--- src/rtl/m6809_core_fetch.sv ---
// m6809_core_fetch
// ----------------
// Instruction fetch/issue sequencer for the register-move group
// (EXG 1E, TFR 1F, PSHS 34, PULS 35, PSHU 36, PULU 37). It loads PC from the
// reset vector, fetches opcode and post-byte, presents IR/post/PC to
// m6809_core_regmove, pulses start, releases the bus and waits for done.
// NOP (12) retires in the fetch cycle. Any other opcode, or a missing done,
// traps into an absorbing HALT state.
//
// Handshake: start is a one-cycle pulse, high exactly while the FSM is in
// ISSUE. done is a one-cycle pulse sampled only in WAIT_DONE and ignored in
// every other state. pc_load_en/pc_load are sampled only in ISSUE and
// WAIT_DONE. If a load lands together with done, the loaded PC is the one
// used by the next opcode fetch.
//
// Ports:
//   clk, reset_b      clock; asynchronous active-low reset
//   addr, bus_own     fetch address, driven by this block while bus_own=1
//   data_rw_n         always 1 (fetch only reads)
//   din               memory read data for addr, sampled at clk rise
//   ir_out, post_out  latched opcode and post-byte
//   pc_out            current PC
//   start             issue pulse to regmove
//   done              regmove completion pulse
//   pc_load_en/pc_load  PC write from regmove
//   halted/illegal/timeout  sticky trap flags
//   instr_count       retired instructions (wraps)
//   state_dbg         current FSM state encoding
module m6809_core_fetch #(
  parameter logic [15:0] RESET_VECTOR    = 16'hFFFE,
  parameter int unsigned MAX_EXEC_CYCLES = 32
) (
  input  logic        clk,
  input  logic        reset_b,
  output logic [15:0] addr,
  output logic        data_rw_n,
  output logic        bus_own,
  input  logic [7:0]  din,
  output logic [7:0]  ir_out,
  output logic [7:0]  post_out,
  output logic [15:0] pc_out,
  output logic        start,
  input  logic        done,
  input  logic        pc_load_en,
  input  logic [15:0] pc_load,
  output logic        halted,
  output logic        illegal,
  output logic        timeout,
  output logic [15:0] instr_count,
  output logic [2:0]  state_dbg
);

  typedef enum logic [2:0] {
    ST_VEC_HI     = 3'd0,
    ST_VEC_LO     = 3'd1,
    ST_FETCH_OP   = 3'd2,
    ST_FETCH_POST = 3'd3,
    ST_ISSUE      = 3'd4,
    ST_WAIT_DONE  = 3'd5,
    ST_HALT       = 3'd6
  } state_e;

  localparam logic [7:0]  OP_NOP   = 8'h12;
  localparam logic [7:0]  CNT_LAST = 8'(MAX_EXEC_CYCLES - 1);
  localparam logic [15:0] VEC_LO_A = RESET_VECTOR + 16'd1;

  state_e      state_q, state_d;
  logic [15:0] pc_q, pc_d;
  logic [7:0]  ir_q, ir_d;
  logic [7:0]  post_q, post_d;
  logic [7:0]  cnt_q, cnt_d;
  logic        halted_q, halted_d;
  logic        illegal_q, illegal_d;
  logic        timeout_q, timeout_d;
  logic [15:0] count_q, count_d;

  // Opcodes handed to regmove; everything else except NOP is a trap.
  function automatic logic is_regmove(input logic [7:0] op);
    return (op == 8'h1E) || (op == 8'h1F) || (op == 8'h34) ||
           (op == 8'h35) || (op == 8'h36) || (op == 8'h37);
  endfunction

  always_ff @(posedge clk or negedge reset_b) begin
    if (!reset_b) begin
      state_q   <= ST_VEC_HI;
      pc_q      <= 16'h0000;
      ir_q      <= 8'h00;
      post_q    <= 8'h00;
      cnt_q     <= 8'h00;
      halted_q  <= 1'b0;
      illegal_q <= 1'b0;
      timeout_q <= 1'b0;
      count_q   <= 16'h0000;
    end else begin
      state_q   <= state_d;
      pc_q      <= pc_d;
      ir_q      <= ir_d;
      post_q    <= post_d;
      cnt_q     <= cnt_d;
      halted_q  <= halted_d;
      illegal_q <= illegal_d;
      timeout_q <= timeout_d;
      count_q   <= count_d;
    end
  end

  always_comb begin
    state_d   = state_q;
    pc_d      = pc_q;
    ir_d      = ir_q;
    post_d    = post_q;
    cnt_d     = cnt_q;
    halted_d  = halted_q;
    illegal_d = illegal_q;
    timeout_d = timeout_q;
    count_d   = count_q;
    addr      = pc_q;
    bus_own   = 1'b0;
    start     = 1'b0;

    case (state_q)
      ST_VEC_HI: begin
        addr    = RESET_VECTOR;
        bus_own = 1'b1;
        pc_d    = {din, pc_q[7:0]};
        state_d = ST_VEC_LO;
      end

      ST_VEC_LO: begin
        addr    = VEC_LO_A;
        bus_own = 1'b1;
        pc_d    = {pc_q[15:8], din};
        state_d = ST_FETCH_OP;
      end

      ST_FETCH_OP: begin
        bus_own = 1'b1;
        ir_d    = din;
        pc_d    = pc_q + 16'd1;
        if (is_regmove(din)) begin
          state_d = ST_FETCH_POST;
        end else if (din == OP_NOP) begin
          // NOP retires here and the next opcode is fetched straight away.
          count_d = count_q + 16'd1;
          state_d = ST_FETCH_OP;
        end else begin
          illegal_d = 1'b1;
          halted_d  = 1'b1;
          state_d   = ST_HALT;
        end
      end

      ST_FETCH_POST: begin
        bus_own = 1'b1;
        post_d  = din;
        pc_d    = pc_q + 16'd1;
        state_d = ST_ISSUE;
      end

      ST_ISSUE: begin
        start   = 1'b1;
        cnt_d   = 8'h00;
        if (pc_load_en) begin
          pc_d = pc_load;
        end
        state_d = ST_WAIT_DONE;
      end

      ST_WAIT_DONE: begin
        cnt_d = cnt_q + 8'd1;
        // A load in the done cycle still lands, so PULS PC style
        // instructions redirect the very next fetch.
        if (pc_load_en) begin
          pc_d = pc_load;
        end
        if (done) begin
          count_d = count_q + 16'd1;
          state_d = ST_FETCH_OP;
        end else if (cnt_q == CNT_LAST) begin
          timeout_d = 1'b1;
          halted_d  = 1'b1;
          state_d   = ST_HALT;
        end
      end

      ST_HALT: begin
        state_d = ST_HALT;
      end

      default: begin
        // Unused encoding: treat as a hard trap rather than resuming.
        halted_d = 1'b1;
        state_d  = ST_HALT;
      end
    endcase
  end

  assign data_rw_n   = 1'b1;
  assign ir_out      = ir_q;
  assign post_out    = post_q;
  assign pc_out      = pc_q;
  assign halted      = halted_q;
  assign illegal     = illegal_q;
  assign timeout     = timeout_q;
  assign instr_count = count_q;
  assign state_dbg   = state_q;

endmodule

--- config.mk ---
export PLATFORM = ihp-sg13g2
export DESIGN_NAME = m6809_core_fetch
export DESIGN_NICKNAME = d
export VERILOG_FILES = /design/src/rtl/m6809_core_fetch.sv
export SDC_FILE = /design/constraint.sdc
export NUM_CORES = 1
export LEC_CHECK = 0
export BUFFER_PORTS_ARGS = -buffer_cell sg13g2_buf_4
export CAP_MARGIN = 5
export CORE_MARGIN = 17
export CORE_UTILIZATION = 45
export CTS_BUF_LIST = sg13g2_buf_8
export CTS_CLUSTER_DIAMETER = 40
export DETAILED_ROUTE_END_ITERATION = 10
export PLACE_DENSITY = 0.73
export SETUP_SLACK_MARGIN = 0.1
export SYNTH_ARGS = -nofsm -noshare
export SYNTH_HDL_FRONTEND = slang
export SYNTH_SLANG_ARGS = --single-unit
export TNS_END_PERCENT = 20
--- constraint.sdc ---
create_clock -name clk -period 3.5 [get_ports clk]
set_input_delay 0.35 -clock clk [delete_from_list [all_inputs] [get_ports clk]]
set_output_delay 0.35 -clock clk [all_outputs]
set_load 0.03 [all_outputs]
==> impl_metrics.toml, run 1 <==
[timing]
finalCritPeriodShare_pct = 46.6
relSlewSlack_pct = 81.4
tightest_slew_ns = 0.466
final_hold_viol_count = 0
fin_hold_ws_ns = 0.281
setup_ws_ns = 1.87
clock_skew_ns = 0.00424
rsz0062_at_grt = "no"
maxSlewViolCount = 0
min_period_ns = 1.63
fmax_mhz = 613
drv_fanout = 1
fin_tns_setup_ns = 0
setup_viol = 0

[layout]
final_area_mm2 = 0.00816
finalNonFillerCells = 516
final_cell_mix = "buf_4, dfrbpq_1, o21ai_1, buf_1, nand2_1"
area_growth_pct = 30.3
nets = 544
multi_input_area_mm2 = 0.00291
nFillCells = 702
seq_area_mm2 = 0.00304
antenna_cells = 0
drive_gt1_share_pct = 23.3
layout_commonest_cell = "buf_4"

[place]
numPortBuffers = 99
placedCellCount = 497
gp_congestion = 0.514
pre_cts_ws_ns = 1.80
place_area_mm2 = 0.00775
post-dp-hpwl_mm = 11.1

[logic_synthesis]
yosysWarningCount = 1
synth.avg_cell_area_um2 = 16.2
synth.distinct_cells = 32
synth_seq_cells = 62
syn-cell-area_mm2 = 0.00626
syn-num-nets = 414
ys.flop_type = "dfrbpq_1"
synth-seq-area-share_pct = 48.5
synth_cells = 386

[route]
vias = 3162
routed.top_layer = "Metal4"
metal4_length_um = 561
wl_metal3_mm = 5.76
wl_mm = 13.8
drt.antenna.violating_nets = 0
wirelength_metal2_mm = 7.53
drt_iter0_markers = 202
drc = 0
drt-vias-per-instance = 6.13
avgRoutedWirePerCell_um = 26.8
drtPass1Iterations = 4

[cts]
cts_hold_buf = 0
cts_buffers = 17
cts_tree = "done"
cts-resized-gates = 0
clock_sinks = 62
clk_pin_slew_worst_paths_ns = 0.03
clk_latency_ns = 0.22
root_buffer = "buf_8"
clk_path_buf_depth = 2
htreeDepth = 4
postCtsSetupBuffers = 0

[global_route]
grt_pass1_vias = 3202
grt_usage_pct = 8.26
grt_first_pass_wirelength_mm = 21.8
antenna_found_initial = 0
grt_max_degree = 17
gr-total-overflow = 0

[worst_setup_path]
critPathMaxStageDelay_ns = 0.36
slowest_stage = "o21ai_1"
worstPathArrival_ns = 1.73
cp.required_ns = 3.60
crit_fanout = 8
critPathLaunchType = "flip-flop"
critPathKind = "flip-flop to flip-flop"
crit_chain = "buf_1 -> nor2_2 -> nand4_1 -> o21ai_1 -> buf_1 -> nand4_1 -> xnor2_1"
end_kind = "flip-flop"

[min_path]
hp-class = "flip-flop to flip-flop"

[die]
io_pins = 101
coreArea_mm2 = 0.0133
start_util_pct = 47.0
num_rows = 30
design.die.area_mm2 = 0.0231
die_y_um = 152
nWellTaps = 0
dieWidth_um = 152

[power_and_ir_drop]
ir_drop_mv = 3.48
p_leak_nw = 381
p_per_area_mw_per_mm2 = 306

[flow_run]
cap_violations = 0

[run_status]
violations = "max-fanout violations"
outcome = "finished, violations left"
==> worst paths after layout <==
path                                       from               to  slack, ns  cells after the start
worst max-delay path               state_dbg[2]  instr_count[15]       1.87                      7
worst min-delay path            instr_count[15]  instr_count[15]       0.28                      1
worst max register to register     state_dbg[2]  instr_count[15]       1.87                      7
worst min register to register  instr_count[15]  instr_count[15]       0.28                      1
max in group asynchronous               reset_b       pc_out[11]       2.64                      3
min in group asynchronous               reset_b   instr_count[6]       0.32                      1
==> synthesized netlist by cell type, types with 10 or more instances <==
library cell | number | area, µm²
o21ai_1 | 42 | 381
nor3_1 | 13 | 118
nand3_1 | 19 | 172
nand2b_1 | 10 | 90.7
xnor2_1 | 15 | 218
a22oi_1 | 19 | 206
nand2_1 | 28 | 203
mux2_1 | 18 | 327
nand4_1 | 11 | 120
or2_1 | 17 | 154
nor2_1 | 16 | 116
and2_1 | 12 | 109
dfrbpq_1 | 62 | 3040
inv_1 | 22 | 120
a21oi_1 | 21 | 191
buf_1 | 16 | 116
==> flip-flops by register name (all words and copies together) (netlist names) <==
name	flops
timeout	1
post_out	8
instr_count	16
ir_out	8
halted	1
state_dbg	3
illegal	1
pc_out	16
cnt_q	8
==> logic make-up (layout without fill, tap and decap cells) <==
logic type / count (synthesis) / in the layout / share of synthesized area (%)
buf+inv: 43 / 173 / 4.95
mux: 18 / 18 / 5.21
simple gates: 152 / 152 / 22.5
compound gates: 92 / 92 / 14.5
xor+xnor: 18 / 18 / 4.17
flops: 62 / 62 / 48.5
other cells: 1 / 1 / 0.116
==> cell type report <==
type | instances | area share [%]
multi-input cells | 280 | 35.6
flip-flops and latches | 62 | 37.2
clock inverters | 2 | 0.133
repair buffers | 132 | 20.5
clock buffers | 17 | 4.91
tie cells | 1 | 0.0889
inverters | 22 | 1.47
==> worst max-delay path: cells and delay by family (launching register included) <==
kind | cells | cell delay, ns
compound gates | 1 | 0.36
xor+xnor | 1 | 0.11
buf+inv | 2 | 0.41
flops | 1 | 0.24
simple gates | 3 | 0.39
==> layer usage <==
metal	GRT usage, %	vias to the layer above
Metal1	-	1667
Metal2	21.8	1419
Metal3	12.2	76
Metal4	0.276	0
Metal5	0	-
==> power by group <==
| part | switching [mW] | internal, mW |
|---|---|---|
| registers | 0.0943 | 1.13 |
| logic | 0.399 | 0.330 |
| clock network | 0.192 | 0.354 |
==> metrics by stage <==
stage,power (mW),utilization (%)
global placement,1.96,58.1
CTS,2.52,61.2
floorplan,1.61,-
detailed placement,1.97,58.1
global route,2.60,61.2
finish,2.50,61.2
Power figures use the tool's default switching activity.
==> inputs of run 2 (changes only) <==
--- a/config.mk
+++ b/config.mk
@@ -12,7 +12,7 @@
 export CTS_BUF_LIST = sg13g2_buf_8
 export CTS_CLUSTER_DIAMETER = 40
 export DETAILED_ROUTE_END_ITERATION = 10
-export PLACE_DENSITY = 0.73
+export PLACE_DENSITY = 0.76
 export SETUP_SLACK_MARGIN = 0.1
 export SYNTH_ARGS = -nofsm -noshare
 export SYNTH_HDL_FRONTEND = slang
==> constraint.sdc (replaced) <==
create_clock -name clk -period 1.3 [get_ports clk]
set_input_delay 0.13 -clock clk [delete_from_list [all_inputs] [get_ports clk]]
set_output_delay 0.13 -clock clk [all_outputs]
set_load 0.03 [all_outputs]
==> impl_metrics.toml, run 2 (same netlist as run 1, synthesis figures left out) <==
[run_status]
outcome = "finished, violations left"
violations = "max-fanout violations"

[global_route]
grt_max_degree = 17
grt_usage_pct = 8.76
antenna_found_initial = 0
gr-total-overflow = 0
grt_first_pass_wirelength_mm = 23.1
grt_pass1_vias = 3382

[die]
coreArea_mm2 = 0.0133
design.die.area_mm2 = 0.0231
nWellTaps = 0
die_y_um = 152
dieWidth_um = 152
num_rows = 30
io_pins = 101
start_util_pct = 47.0

[power_and_ir_drop]
ir_drop_mv = 14.3
p_leak_nw = 363
power_switching_share_pct = 28.0
pwr-share-clk_pct = 22.5
combPwrFrac_pct = 30.2
p_per_area_mw_per_mm2 = 798
p_switching_mw = 1.95
seqPwrFrac_pct = 47.2
internal_power_mw = 5.01

[timing]
tightest_slew_ns = 0.273
min_period_ns = 1.20
fin_tns_setup_ns = 0
maxSlewViolCount = 0
relSlewSlack_pct = 89.1
fin_hold_ws_ns = 0.126
final_hold_viol_count = 0
clock_skew_ns = 0.00578
fmax_mhz = 832
setup_viol = 0
drv_fanout = 1
finalCritPeriodShare_pct = 92.5
rsz0062_at_grt = "yes"

[route]
drt.antenna.violating_nets = 0
wirelength_metal2_mm = 8.28
vias = 3437
avgRoutedWirePerCell_um = 26.3
drt_iter0_markers = 264
metal4_length_um = 834
drc = 0
wl_mm = 15.0
drt-vias-per-instance = 6.04
wl_metal3_mm = 5.86
drtPass1Iterations = 4

[cts]
cts_buffers = 17
clk_latency_ns = 0.23
clk_path_buf_depth = 2
cts_tree = "done"
htreeDepth = 4
clk_pin_slew_worst_paths_ns = 0.03
root_buffer = "buf_8"
clock_sinks = 62

[layout]
drive_gt1_share_pct = 27.8
final_cell_mix = "buf_4, buf_1, dfrbpq_1, o21ai_1, inv_1"
nFillCells = 631
area_growth_pct = 39.3
finalNonFillerCells = 569
antenna_cells = 0
nets = 584
layout_commonest_cell = "buf_4"

[worst_setup_path]
reg2reg_depth = 5
worstPathArrival_ns = 1.31
end_kind = "flip-flop"
crit_fanout = 4
critPathKind = "flip-flop to flip-flop"
cp.required_ns = 1.40
critPathLaunchType = "flip-flop"

[place]
placedCellCount = 512
gp_congestion = 0.537
post-dp-hpwl_mm = 11.4
numPortBuffers = 99

[min_path]
hp-class = "input pin to asynchronous set/reset pin"

[flow_run]
cap_violations = 0
[run 2: cell types whose count changed in the layout (fill, tap and decap cells not counted), moves of 2 or more]
cell	delta
buf_1	+22
dfrbpq_1	-12
dfrbpq_2	+12
inv_1	+12
buf_2	+11
buf_8	+5
a21oi_1	-2
a21oi_2	+2
nand2b_1	-2
nand2b_2	+2
nor2_1	-2
nor2_2	+2
[run 2: worst max-delay path, cell delays in order (launching register included)]
cell,delay (ns)
dfrbpq_2,0.20
and4_1,0.17
and4_1,0.20
and4_1,0.22
nand4_1,0.16
xnor2_1,0.12
[run 2: power by group through the flow]
stage	logic [mW]	clock network (mW)	registers [mW]
final	2.10	1.57	3.29
after floorplan	0.790	0	3.57
after global placement	1.96	0	3.31
after CTS	2.04	1.59	3.30
after global routing	2.25	1.68	3.34
after detailed placement	2.00	0	3.32
[run 2: through the flow]
step / worst slack [ns] / area [µm²] / power (mW) / utilization, %
2_1_floorplan: 0.0905 / 6300 / 4.36 / -
3_3_place_gp: 0.0501 / 7890 / 5.28 / 59.2
3_5_place_dp: 0.0354 / 7890 / 5.32 / 59.2
4_1_cts: 0.0712 / 8480 / 6.94 / 63.6
5_1_grt: 0.0134 / 8730 / 7.27 / 65.4
6_report: 0.0981 / 8730 / 6.96 / 65.4
[run 2: cell type report]
class | count | area, µm² | share of cell area, %
clock buffers | 17 | 401 | 4.60
clock inverters | 15 | 81.6 | 0.936
inverters | 22 | 122 | 1.39
multi-input cells | 280 | 2940 | 33.7
flip-flops and latches | 62 | 3060 | 35.1
tie cells | 1 | 7.26 | 0.0832
repair buffers | 172 | 2110 | 24.2
[run 2: worst paths after layout]
kind                                      from               to  slack [ns]
worst min register to register  instr_count[7]   instr_count[7]        0.29
worst max-delay path            instr_count[6]  instr_count[15]         0.1
worst max register to register  instr_count[6]  instr_count[15]         0.1
max in group asynchronous              reset_b      post_out[3]        0.71
worst min-delay path                   reset_b        pc_out[3]        0.13
min in group clk                        din[2]        ir_out[2]        0.13
[run 2: metal layers]
metal / global-route usage, % / vias up / share of wire (%)
Metal1: - / 1751 / -
Metal4: 0.394 / 0 / 5.6
Metal3: 11.8 / 138 / 39
Metal5: 0 / - / 0
Metal2: 24.5 / 1548 / 55
[run 2: timing repair]
item                                    4_1_cts  5_1_grt
pin swaps                                     1       10
hold buffers                                  0        0
gates resized for setup                      13       17
setup buffers                                 6       19
endpoints found under the setup margin       23       53
